### src/rtl/gcd_fsmd_ctrl_pkg.sv
// gcd_fsmd_ctrl_pkg: shared state encoding and default widths for the GCD engine
package gcd_fsmd_ctrl_pkg;
    typedef enum logic [1:0] {
        ST_IDLE = 2'd0,
        ST_CALC = 2'd1,
        ST_DONE = 2'd2
    } state_t;
    localparam int DEF_W  = 4;
    localparam int DEF_CW = 4;
endpackage

### src/rtl/gcd_datapath.sv
// gcd_datapath: operand registers, saturating step counter, status flags and shared subtractor
// clk, reset            : clock and asynchronous active-high reset
// load, sub_a, sub_b    : capture operands / replace a_reg or b_reg with the difference
// cnt_en                : count one subtraction (saturating)
// a_in, b_in            : operands captured on load
// a_reg, b_reg, cnt     : current operands and step count
// lt, eq, a_zero, b_zero: comparator and zero-test flags for the controller
module gcd_datapath #(
    parameter int W  = 4,
    parameter int CW = 4
) (
    input  logic          clk,
    input  logic          reset,
    input  logic          load,
    input  logic          sub_a,
    input  logic          sub_b,
    input  logic          cnt_en,
    input  logic [W-1:0]  a_in,
    input  logic [W-1:0]  b_in,
    output logic [W-1:0]  a_reg,
    output logic [W-1:0]  b_reg,
    output logic [CW-1:0] cnt,
    output logic          lt,
    output logic          eq,
    output logic          a_zero,
    output logic          b_zero
);
    logic [W-1:0] diff;
    assign lt     = a_reg < b_reg;
    assign eq     = a_reg == b_reg;
    assign a_zero = a_reg == '0;
    assign b_zero = b_reg == '0;
    // One subtractor; the larger operand is always the minuend, so no underflow.
    assign diff   = sub_b ? b_reg - a_reg : a_reg - b_reg;
    always_ff @(posedge clk or posedge reset) begin
        if (reset) begin
            a_reg <= '0;
            b_reg <= '0;
            cnt   <= '0;
        end else begin
            a_reg <= load ? a_in : sub_a ? diff : a_reg;
            b_reg <= load ? b_in : sub_b ? diff : b_reg;
            cnt   <= load ? '0 : (cnt_en && cnt != '1) ? cnt + 1'b1 : cnt;
        end
    end
endmodule

### src/rtl/gcd_fsmd_ctrl.sv
// gcd_fsmd_ctrl: subtractive GCD engine with start/done handshake and step count
// clk, reset        : clock and asynchronous active-high reset
// start, a_in, b_in : request and operands, accepted only while ready
// ready, busy, done : IDLE, CALC and one-cycle DONE indications
// result, steps     : GCD and subtraction count, held until the next accepted start
module gcd_fsmd_ctrl
    import gcd_fsmd_ctrl_pkg::*;
#(
    parameter int W  = DEF_W,
    parameter int CW = DEF_CW
) (
    input  logic          clk,
    input  logic          reset,
    input  logic          start,
    input  logic [W-1:0]  a_in,
    input  logic [W-1:0]  b_in,
    output logic          ready,
    output logic          busy,
    output logic          done,
    output logic [W-1:0]  result,
    output logic [CW-1:0] steps
);
    state_t        state, state_nx;
    logic          load, sub_a, sub_b, cnt_en, fin;
    logic          lt, eq, a_zero, b_zero;
    logic [W-1:0]  a_reg, b_reg;
    logic [CW-1:0] cnt;

    gcd_datapath #(.W(W), .CW(CW)) u_dp (
        .clk(clk), .reset(reset), .load(load), .sub_a(sub_a), .sub_b(sub_b),
        .cnt_en(cnt_en), .a_in(a_in), .b_in(b_in), .a_reg(a_reg), .b_reg(b_reg),
        .cnt(cnt), .lt(lt), .eq(eq), .a_zero(a_zero), .b_zero(b_zero)
    );

    assign ready = state == ST_IDLE;
    assign busy  = state == ST_CALC;
    assign done  = state == ST_DONE;

    always_comb begin
        load     = 1'b0;
        sub_a    = 1'b0;
        sub_b    = 1'b0;
        cnt_en   = 1'b0;
        fin      = 1'b0;
        state_nx = ST_IDLE;
        if (state == ST_IDLE) begin
            load     = start;
            state_nx = start ? ST_CALC : ST_IDLE;
        end else if (state == ST_CALC) begin
            fin      = a_zero || b_zero || eq;
            sub_b    = !fin && lt;
            sub_a    = !fin && !lt;
            cnt_en   = !fin;
            state_nx = fin ? ST_DONE : ST_CALC;
        end
    end

    always_ff @(posedge clk or posedge reset) begin
        if (reset) begin
            state  <= ST_IDLE;
            result <= '0;
            steps  <= '0;
        end else begin
            state  <= state_nx;
            // a==0 yields b; otherwise a is right for b==0 and for a==b.
            result <= fin ? (a_zero ? b_reg : a_reg) : result;
            steps  <= fin ? cnt : steps;
        end
    end
endmodule
### config.mk
export PLATFORM = asap7
export DESIGN_NAME = gcd_fsmd_ctrl
export DESIGN_NICKNAME = d
export VERILOG_FILES = /design/src/rtl/gcd_fsmd_ctrl_pkg.sv /design/src/rtl/gcd_datapath.sv /design/src/rtl/gcd_fsmd_ctrl.sv
export SDC_FILE = /design/constraint.sdc
export NUM_CORES = 1
export LEC_CHECK = 0
export BUFFER_PORTS_ARGS = -buffer_cell BUFx2_ASAP7_75t_R
export CAP_MARGIN = 20
export CORE_MARGIN = 0.5
export CORE_UTILIZATION = 50
export CORNER = TC
export CTS_CLUSTER_SIZE = 25
export DETAILED_ROUTE_END_ITERATION = 10
export HOLD_SLACK_MARGIN = 6.0
export PLACE_DENSITY = 0.84
export SLEW_MARGIN = 10
export SYNTH_ARGS = -nofsm -noshare
export SYNTH_HDL_FRONTEND = slang
export SYNTH_SLANG_ARGS = --single-unit
export TNS_END_PERCENT = 5
### constraint.sdc
# times in ps, capacitances in fF
create_clock -name clk -period 350 [get_ports clk]
set_input_delay 35 -clock clk [delete_from_list [all_inputs] [get_ports clk]]
set_output_delay 35 -clock clk [all_outputs]
set_load 5 [all_outputs]
# Word-level counts from Yosys, hierarchy flattened
# Cells that the tools add are included.
[classes]
shifts = 0
eq_ne = 4
reduce_logical = 13
n_mul = 0
div_mod_pow = 0
n_mux = 21
bitwise = 0
add_sub_neg = 3
order_cmp = 1
[op_table]
columns = ["cell", "count"]
rows = [
  ["4-bit two-way mux", 8],
  ["1-bit two-way mux", 10],
  ["4-bit logical NOT", 2],
  ["4-bit subtractor", 2],
  ["2-bit two-way mux", 3],
  ["2-bit nonzero test", 3],
  ["4-bit by 1-bit adder with 4-bit output, second input constant", 1],
  ["4-bit == test", 1],
  ["4-bit less-than comparator", 1],
  ["4-bit inequality test, second input constant", 1],
  ["1-bit logical AND", 3],
  ["2-bit by 1-bit == test with 1-bit output, second input constant", 1],
  ["2-bit == test, second input constant", 1],
  ["1-bit logical NOT", 2],
  ["2-bit logical NOT", 1],
  ["1-bit logical OR", 2],
]
[word_totals]
mem_bits_rw = 0
latch_bits = 0
mem_count = 0
mem_bits_ro = 0
ff_bits = 22

# Longest topological paths before layout
# Gate-level depths: netlist of run 1.
[logic_depth]
word_depth = 10
depth_mapped = 8

# Cells and area by module
# From an unflattened synthesis of run 1, not the netlist that was laid out.
[unflattened]
hier_cells = 183
hier_area_um2 = 23.955
[modules_own_cells]
columns = ["module", "seq_area_each_um2", "cells_per_inst", "area_each_um2", "n_inst"]
rows = [
  ["gcd_datapath", 4.549, 116, 14.974, 1],
  ["gcd_fsmd_ctrl", 3.791, 67, 8.981, 1],
]

# Worst setup path before layout of run 1
# Ideal clock, no wire load.
[synth_path]
kind = "register -> register"
startpoint = "register u_dp.b_reg[0]"
endpoint = "register u_dp.b_reg[3]"
setup_ps = 19.1
arrival_time_ps = 304.6
setup_slack_ps = 26.3
synth_period_minus_slack_ps = 323.7
path_buffers = 0
required_time_ps = 330.9
path_stages_with_launch = 9
path_cell_list = "DFFASRHQNx1 > INVx1 > AND2x2 > FAx1 > MAJx2 > MAJx2 > OR3x1 > XOR2x2 > AO21x1"
[synth_between]
elab_chain_len = 10
word_cells_on_any_way = 15
[synth_rtl]
columns = ["item", "line_no", "text"]
rows = [
  ["start: declaration", "gcd_datapath.sv:21", "output logic [W-1:0] b_reg,"],
  ["start signal: assignment", "gcd_datapath.sv:42", "b_reg <= load ? b_in : sub_b ? diff : b_reg;"],
  ["parallel branches: the longest is 10 deep, another holds 4-bit less-than comparator", "-", ""],
]
# Several ways; the timed one is not identified. The select of a mux whose other input is x is not followed.
# A chain may end at the register's enable or synchronous reset.

# Final worst setup path of run 1
[layout_path]
startpoint = "register u_dp.a_reg[0]"
endpoint = "register result[1]"
[layout_between]
elab_chain_len = 5
word_cells_on_any_way = 7
[layout_rtl]
columns = ["item", "line_no", "text"]
rows = [
  ["start: declaration", "gcd_datapath.sv:20", "output logic [W-1:0] a_reg,"],
  ["start signal: assignment", "gcd_datapath.sv:41", "a_reg <= load ? a_in : sub_a ? diff : a_reg;"],
  ["4-bit logical NOT", "gcd_datapath.sv:31", "assign a_zero = a_reg == '0;"],
  ["1-bit logical OR (2 in series)", "gcd_fsmd_ctrl.sv:50", "fin = a_zero || b_zero || eq;"],
  ["1-bit two-way mux", "gcd_fsmd_ctrl.sv:49", "end else if (state == ST_CALC) begin"],
  ["1-bit two-way mux", "gcd_fsmd_ctrl.sv:46", "if (state == ST_IDLE) begin"],
  ["end signal: assignment", "gcd_fsmd_ctrl.sv:66", "result <= fin ? (a_zero ? b_reg : a_reg) : result;"],
  ["end: declaration", "gcd_fsmd_ctrl.sv:20", "output logic [W-1:0] result,"],
]
# Several ways; a longest one is shown, not always the timed one.

==> results of run 1 <==
through the flow:
step	setup WS (ps)	cell area, sq um	utilization
after floorplan	26.35	20.37	-
after detailed placement	17.29	23.34	0.6384
after global routing	6.443	24.00	0.6563
final	15.90	24.00	0.6563
after CTS	12.17	23.85	0.6523
after global placement	29.30	23.34	0.6384
cell type report:
class,count,share of cell area
multi-input cells,86,0.4034
flip-flops and latches,22,0.3475
repair buffers,31,0.1009
well taps,44,0.05346
inverters,23,0.04253
tie cells,22,0.04010
clock buffers,3,0.009113
clock inverters,1,0.003038
repair_timing:
| action | 4_1_cts | 5_1_grt |
|---|---|---|
| hold buffers | 3 | 0 |
| hold endpoints to repair | 3 | 0 |
| setup buffers | 0 | 1 |
| resized for setup | 0 | 0 |
| endpoints found under the setup margin | 0 | 1 |
power by group through the flow:
| stage | clock network, W | registers, W | logic (W) |
|---|---|---|---|
| after floorplan | 0 | 0.000168 | 0.000319 |
| after global placement | 0 | 0.000164 | 0.000375 |
| after detailed placement | 0 | 0.000165 | 0.000380 |
| after CTS | 0.0000347 | 0.000162 | 0.000382 |
| after global routing | 0.0000371 | 0.000164 | 0.000405 |
| final | 0.0000344 | 0.000161 | 0.000390 |
Yosys cell counts (3+ instances only):
cell type     n
OR3x1         5
AND3x1        6
OA21x2        6
OR2x2         5
NAND2x1       6
DFFASRHQNx1  22
NOR2x1        4
FAx1          4
INVx1        22
AND2x2        9
AO221x1       3
XNOR2x2       5
AOI21x1       7
BUFx2         3
OA211x2       6
AO21x1        5
logic make-up after synthesis:
family,Yosys count,synth area share
AOI/OAI and AO/OA,29,0.1717
xor gates and xnor gates,8,0.06672
adders and majority gates,6,0.05547
buffers and inverters,27,0.07121
DFF,22,0.4288
other,1,0.002249
and+or+nand+nor,43,0.2039
worst register-to-register path, delay by kind of cell (launching register included):
kind | cells | stage delay [ps]
and+or+nand+nor | 3 | 89
DFF | 1 | 80
buffers and inverters | 2 | 54
AOI/OAI and AO/OA | 2 | 59
xor gates and xnor gates | 1 | 34
worst paths after layout:
check | slack, ps | from | to
min | 13 | b_in[0] | u_dp.b_reg[0]
min in group asynchronous | 26 | reset | result[0]
max | 16 | u_dp.a_reg[0] | result[1]
min reg2reg | 56 | result[3] | result[3]
max reg2reg | 16 | u_dp.a_reg[0] | result[1]
max in group asynchronous | 292 | reset | u_dp.a_reg[3]
per-layer routing:
metal	vias up	GRT usage	share of wire
M3	115	0.1867	0.50
M4	19	0.02712	0.12
M7	-	0	0
M1	523	-	-
M6	0	0	0
M2	786	0.2057	0.34
M5	0	0.03313	0.035
==> results.cfg, run 1 <==
[run_status]
status = finished clean

[placement]
portBuffers = 21
hpwl_microns = 264.6
gp_congestion = 0.5086
dp.cells = 224

[power_and_ir_drop]
p_int_w = 0.0003247
combPwrFrac = 0.666
p_clk_frac = 0.059
power_density_nw_per_um2 = 24370
power.net_switching_w = 0.0002601
power.leakage_nw = 15.26
sw_frac_of_total = 0.4448
p_seq_frac = 0.275
ir_worst_vdd_mv = 6.243
power_w = 0.0005848

[logic_synthesis]
async_reset_ff_frac = 1.000
synth_top_cell_area_share = 0.4288
synth.area.top_cells = DFFASRHQNx1, INVx1, AOI21x1, FAx1, XNOR2x2
synth_area_sq_um = 19.45
yosysSeqAreaShare = 0.4288
yosysUniqueCellTypes = 29
dominantRegCellSynth = DFFASRHQNx1
avgSynthCellArea_sq_um = 0.1430
synth_top_area_cell = DFFASRHQNx1
synth_seq_cells = 22
netlist_instances = 136
synth-warning-count = 1

[timing]
final.min_clock_period_ps = 334.1
slew_headroom = 0.4150
worst_slew_pin_slew_ps = 187.2
rsz0062_at_grt = no
hold_slack_ps = 12.55
setup_viol = 0
hold_viol_final = 0
max_freq_mhz = 2993
slew_viol_final = 0
finalSetupTns_ps = 0
finClkSkew_ps = 5.309
timing.final.crit_share = 0.9546

[floorplan]
die_h_microns = 7.236
coreArea_sq_um = 36.57
num_rows = 22
io_pins = 22
start_util = 0.5319
die_w_microns = 7.236
die-area_sq_um = 52.36

[routing]
route.antenna.remaining_nets = 0
drc = 0
wl_m2_microns = 118
wl_per_cell_microns = 1.487
wirelength_microns = 345
routed-wl-m3_microns = 171
m4WireLength_microns = 43
vias_per_cell = 6.220
drt-initial-drc-count = 69
drt_first_pass_iters = 4
num_vias = 1443

[run]
max_cap_viol_count = 0

[layout]
multi_input_area_sq_um = 9.681
layout_common_cells = BUFx2, INVx1, DFFASRHQNx1, TIEHIx1, AND2x2
diodes = 0
syn_to_final_growth_pct = 23.39
nets = 204
nFillCells = 193
fin_cells = 232
mostFrequentLayoutCell = BUFx2
drive_gt1_frac = 0.3936
seqCellArea_sq_um = 8.340

[worst_setup_path]
cpPeakStageDelay_ps = 80
worst_ep_required_time_ps = 382
crit_family = simple AND/OR/NAND/NOR gates
crit_chain = BUFx6f -> XNOR2x2 -> AND4x2 -> OR3x1 -> NAND2x2 -> INVx2 -> OA211x2 -> AOI21x1
slowest_stage = DFFASRHQNx1
worstPathArrival_ps = 367
crit_buf_inv = 2
reg2reg_depth = 8
critPathLaunchType = flip-flop
path_depth = 8
crit_type = reg -> reg
crit_fanout = 11
crit_path_end_kind = flip-flop

[clock_network]
cts.clk_slew.worst_paths_ps = 41
cts_buffer_depth = 2
cts.sinks = 22
cts_root_buffer = BUFx2
cts_htree_levels = 1
clk_latency_ps = 50
numCtsBuffers = 3
cts_tree = done

[grt]
grt_pass1_wl_microns = 585
grt-ovfl-total = 0
grt_pass1_vias = 1343
grt_max_degree = 23
grt_use_total = 0.09217

[worst_hold_path]
hold_path.class = in -> reg
hold_depth = 3
No activity file was read; power rests on OpenSTA's default activity.
==> inputs of run 2 (changes only) <==
- CELL_PAD_IN_SITES_DETAIL_PLACEMENT: default -> 0
- CELL_PAD_IN_SITES_GLOBAL_PLACEMENT: default -> 1
- CORE_UTILIZATION: 50 -> 46
- PLACE_DENSITY: 0.84 -> 0.92
==> run 2 against run 1 <==
Against the previous run: utilization is 5.7 points lower; power shrank 1.3%; global-route usage is 1.2 points lower.
==> results.cfg, run 2 (synthesis gave the netlist of run 1 again) <==
[power_and_ir_drop]
power_density_nw_per_um2 = 24140
combPwrFrac = 0.659
ir_worst_vdd_mv = 6.080
power.net_switching_w = 0.0002571
p_int_w = 0.0003202
sw_frac_of_total = 0.4453
p_clk_frac = 0.059
p_seq_frac = 0.282
power.leakage_nw = 15.07

[timing]
worst_slew_pin_slew_ps = 183.6
finClkSkew_ps = 4.758
rsz0062_at_grt = no
setup_viol = 0
timing.final.crit_share = 0.9614
max_freq_mhz = 2972
slew_viol_final = 0
final.min_clock_period_ps = 336.5
slew_headroom = 0.4264
hold_viol_final = 0
finalSetupTns_ps = 0

[worst_setup_path]
crit_path_end_kind = flip-flop
rrSetupSlack_ps = 13
r2r-end = u_dp.a_reg[3]
reg2reg_depth = 7
crit_type = reg -> reg
critPathLaunchType = flip-flop
startpoint = u_dp.a_reg[0]
crit_fanout = 10
worst_ep_required_time_ps = 383
r2r-start = u_dp.a_reg[0]
endpoint = u_dp.a_reg[3]
worstPathArrival_ps = 369

[placement]
hpwl_microns = 269.7
portBuffers = 21
gp_congestion = 0.4872

[floorplan]
io_pins = 22
die_w_microns = 7.502
die-area_sq_um = 56.28
die_h_microns = 7.502
coreArea_sq_um = 39.91
start_util = 0.4874
num_rows = 23

[routing]
wl_per_cell_microns = 1.476
drt_first_pass_iters = 4
drt-initial-drc-count = 45
num_vias = 1366
drc = 0
route.antenna.remaining_nets = 0
vias_per_cell = 5.863
wirelength_microns = 344

[clock_network]
clk_latency_ps = 49
post_cts_resize_count = 0
cts.clk_slew.worst_paths_ps = 40
cts_htree_levels = 1
cts_setup_buffers = 0
cts_tree = done
cts_hold_buf = 3
cts.sinks = 22
cts_buffer_depth = 2
numCtsBuffers = 3
cts_root_buffer = BUFx2

[layout]
utilization = 0.5992
mostFrequentLayoutCell = BUFx2
nFillCells = 227
nets = 203
diodes = 0
drive_gt1_frac = 0.3904
syn_to_final_growth_pct = 22.94
layout_common_cells = BUFx2, INVx1, DFFASRHQNx1, TIEHIx1, AND2x2

[grt]
grt-ovfl-total = 0
grt_use_m4 = 0.01919
grt_busiest_layer = M3
grt_pass1_wl_microns = 584
grt_use_total = 0.07982
grt_use_m2 = 0.1731
grt_max_degree = 23
m3_usage = 0.1744
grt_pass1_vias = 1371

[run]
max_cap_viol_count = 0

[run_status]
status = finished clean

[worst_hold_path]
hold_depth = 3
hold_path.class = in -> reg
run 2: per-stage QoR:
stage               power [W]  std cells  hold slack (ps)  worst slack (ps)  area, sq um
floorplan           0.0004867        157            48.64             26.35        20.37
detailed placement  0.0005449        226            58.30             18.19        23.40
global route        0.0005984        233            12.44             1.707        23.91
global placement    0.0005387        226            57.74             25.52        23.40
finish              0.0005773        233            14.30             13.49        23.91
CTS                 0.0005787        233            13.60             12.79        23.91
run 2: worst min-delay path by stage:
stage                            from             to
after floorplan               a_in[3]  u_dp.a_reg[3]
after global placement    u_dp.cnt[3]    u_dp.cnt[3]
after detailed placement    result[3]      result[3]
after CTS                     a_in[0]  u_dp.a_reg[0]
after global routing          a_in[0]  u_dp.a_reg[0]
final                         a_in[2]  u_dp.a_reg[2]
run 2: critical path, cell delays in order (launching register included):
cell,delay (ps)
DFFASRHQNx1,90
AND2x2,37
FAx1,36
MAJx2,34
MAJx2,38
AND5x1,45
OR2x2,20
AO221x1,19
run 2: power groups by stage:
stage          Sequential (W)   Clock, W  Combinational (W)
2_1_floorplan        0.000168          0           0.000319
3_3_place_gp         0.000164          0           0.000374
3_5_place_dp         0.000166          0           0.000379
4_1_cts              0.000163  0.0000349           0.000381
5_1_grt              0.000166  0.0000367           0.000396
6_report             0.000163  0.0000341           0.000380
run 2: area by class of cell:
type / instances / area [sq um] / area share
well taps: 46 / 1.341 / 0.05610
tie cells: 22 / 0.9623 / 0.04024
inverters: 23 / 1.021 / 0.04268
clock inverters: 1 / 0.07290 / 0.003049
clock buffers: 3 / 0.2187 / 0.009146
multi-input cells: 86 / 9.681 / 0.4049
flip-flops and latches: 22 / 8.340 / 0.3488
repair buffers: 30 / 2.274 / 0.09512
run 2: layer usage:
layer,part of all wire,wire [microns]
M2,0.35,122
M3,0.53,184
M4,0.087,30
M5,0.017,6
M6,0,0
M7,0,0
==> inputs of run 3 (changes only) <==
- clock period: 350 -> 330 ps (I/O delays scaled with it)
==> run 3 against run 2 <==
Against the previous run: critical path depth increased by 1; clock power increased by 5%; global-route usage decreased by 0.091 points; setup slack got worse by 4.9 ps; sequential power increased by 7%; critical path type unchanged; critical endpoint is now u_dp.b_reg[3]; highest routed layer unchanged.
==> results.cfg, run 3 (synthesis gave the netlist of run 1 again) <==
[routing]
wl_per_cell_microns = 1.421
drt-initial-drc-count = 54
num_vias = 1376
route.antenna.remaining_nets = 0
vias_per_cell = 5.855
drc = 0
wirelength_microns = 334
drt_first_pass_iters = 2

[power_and_ir_drop]
ir_worst_vdd_mv = 7.166
power.leakage_nw = 15.36
power_density_nw_per_um2 = 25650

[clock_network]
cts.clk_slew.worst_paths_ps = 40
cts_buffer_depth = 2
cts_root_buffer = BUFx2
clk_latency_ps = 50
cts_tree = done
numCtsBuffers = 3
cts_htree_levels = 1
cts.sinks = 22

[timing]
worst_slew_pin_slew_ps = 182.1
hold_viol_final = 0
setup_ws_ps = 8.572
timing.final.crit_share = 0.9740
setup_viol = 0
rsz0062_at_grt = yes
max_freq_mhz = 3111
final.min_clock_period_ps = 321.4
slew_viol_final = 0
finClkSkew_ps = 5.558
slew_headroom = 0.4309

[worst_setup_path]
r2r-start = u_dp.b_reg[0]
reg2reg_depth = 8
crit_chain = INVx2 -> AND2x2 -> FAx1 -> MAJx2 -> MAJx2 -> OR3x1 -> XOR2x2 -> AO21x1
crit_fanout = 10
rrSetupSlack_ps = 9
worst_ep_required_time_ps = 363
crit_top_cell = MAJx2
crit_path_end_kind = flip-flop
slowest_stage = DFFASRHQNx1
critPathLaunchType = flip-flop
r2r-end = u_dp.b_reg[3]
crit_type = reg -> reg
cpPeakStageDelay_ps = 72
worstPathArrival_ps = 354

[placement]
dp.cells = 226
hpwl_microns = 257.2
portBuffers = 21
gp_congestion = 0.4914
place_ws_ps = 7.911

[floorplan]
die_h_microns = 7.502
io_pins = 22
num_rows = 23
die_w_microns = 7.502
start_util = 0.4874
coreArea_sq_um = 39.91
die-area_sq_um = 56.28

[layout]
nFillCells = 214
layout_common_cells = BUFx2, DFFASRHQNx1, TIEHIx1
mostFrequentLayoutCell = BUFx2
syn_to_final_growth_pct = 23.91
nets = 205
drive_gt1_frac = 0.4021
utilization = 0.6039
fin_cells = 235
diodes = 0

[run_status]
status = finished clean

[grt]
grt-ovfl-total = 0
grt_pass1_vias = 1311
grt_use_total = 0.07891
grt_pass1_wl_microns = 573
grt_max_degree = 23

[worst_hold_path]
hold_path_end = u_dp.b_reg[0]
hold_path.class = in -> reg
min_from = b_in[0]
hold_depth = 3

[run]
max_cap_viol_count = 0
## run 3: cell types whose count changed in the layout (fill, tap and decap cells not counted)
cell,before,now
BUFx3,6,8
INVx1,22,21
INVx2,1,2
## run 3: report_power, final
group          leakage [nW]  internal [W]  switching, W
combinational          11.3      0.000200      0.000207
clock                 0.281     0.0000107     0.0000252
sequential             3.83      0.000135     0.0000400
## run 3: area by class of cell
| class | instances | area (sq um) | area share |
|---|---|---|---|
| flip-flops and latches | 22 | 8.340 | 0.3460 |
| inverters | 23 | 1.035 | 0.04295 |
| tie cells | 22 | 0.9623 | 0.03993 |
| clock inverters | 1 | 0.07290 | 0.003025 |
| well taps | 46 | 1.341 | 0.05566 |
| repair buffers | 32 | 2.449 | 0.1016 |
| multi-input cells | 86 | 9.681 | 0.4017 |
| clock buffers | 3 | 0.2187 | 0.009074 |
## run 3: critical path: cells and delay by family (launching register included)
family | cells | cell delay [ps]
buffers and inverters | 1 | 16
and+or+nand+nor | 2 | 60
AOI/OAI and AO/OA | 1 | 19
xor gates and xnor gates | 1 | 34
adders and majority gates | 3 | 101
DFF | 1 | 72
## run 3: repair_timing
action | 4_1_cts | 5_1_grt
hold endpoints to repair | 3 | 0
hold buffers | 3 | 0
setup buffers | 0 | 2
resized for setup | 0 | 1
setup endpoints to repair | 0 | 3
## run 3: layer usage
metal	part of all wire	vias up	global-route usage	routed length, microns
M7	0	-	0	0
M6	0	0	0	0
M5	0.027	0	0.02564	9
M4	0.087	17	0.01771	29
M3	0.51	76	0.1556	169
M2	0.38	757	0.1878	126
M1	-	526	-	-
## run 3: stage by stage
stage	setup TNS (ps)	hold slack (ps)	instance area [sq um]	power, W
global route	-0.1498	9.383	24.10	0.0006430
global placement	0	57.86	23.40	0.0005722
detailed placement	0	58.36	23.40	0.0005782
floorplan	0	46.64	20.37	0.0005162
CTS	0	11.77	23.91	0.0006139
finish	0	11.28	24.10	0.0006183
## run 3: worst max-delay path by stage
stage | from | end | slack, ps | cells past startpoint
floorplan | u_dp.b_reg[0] | u_dp.b_reg[3] | 6 | 8
global placement | u_dp.a_reg[0] | u_dp.a_reg[3] | 18 | 7
detailed placement | u_dp.a_reg[0] | u_dp.a_reg[3] | 8 | 7
CTS | u_dp.a_reg[0] | u_dp.a_reg[3] | 1 | 7
global route | u_dp.b_reg[0] | u_dp.b_reg[3] | -0.1 | 8
finish | u_dp.b_reg[0] | u_dp.b_reg[3] | 9 | 8
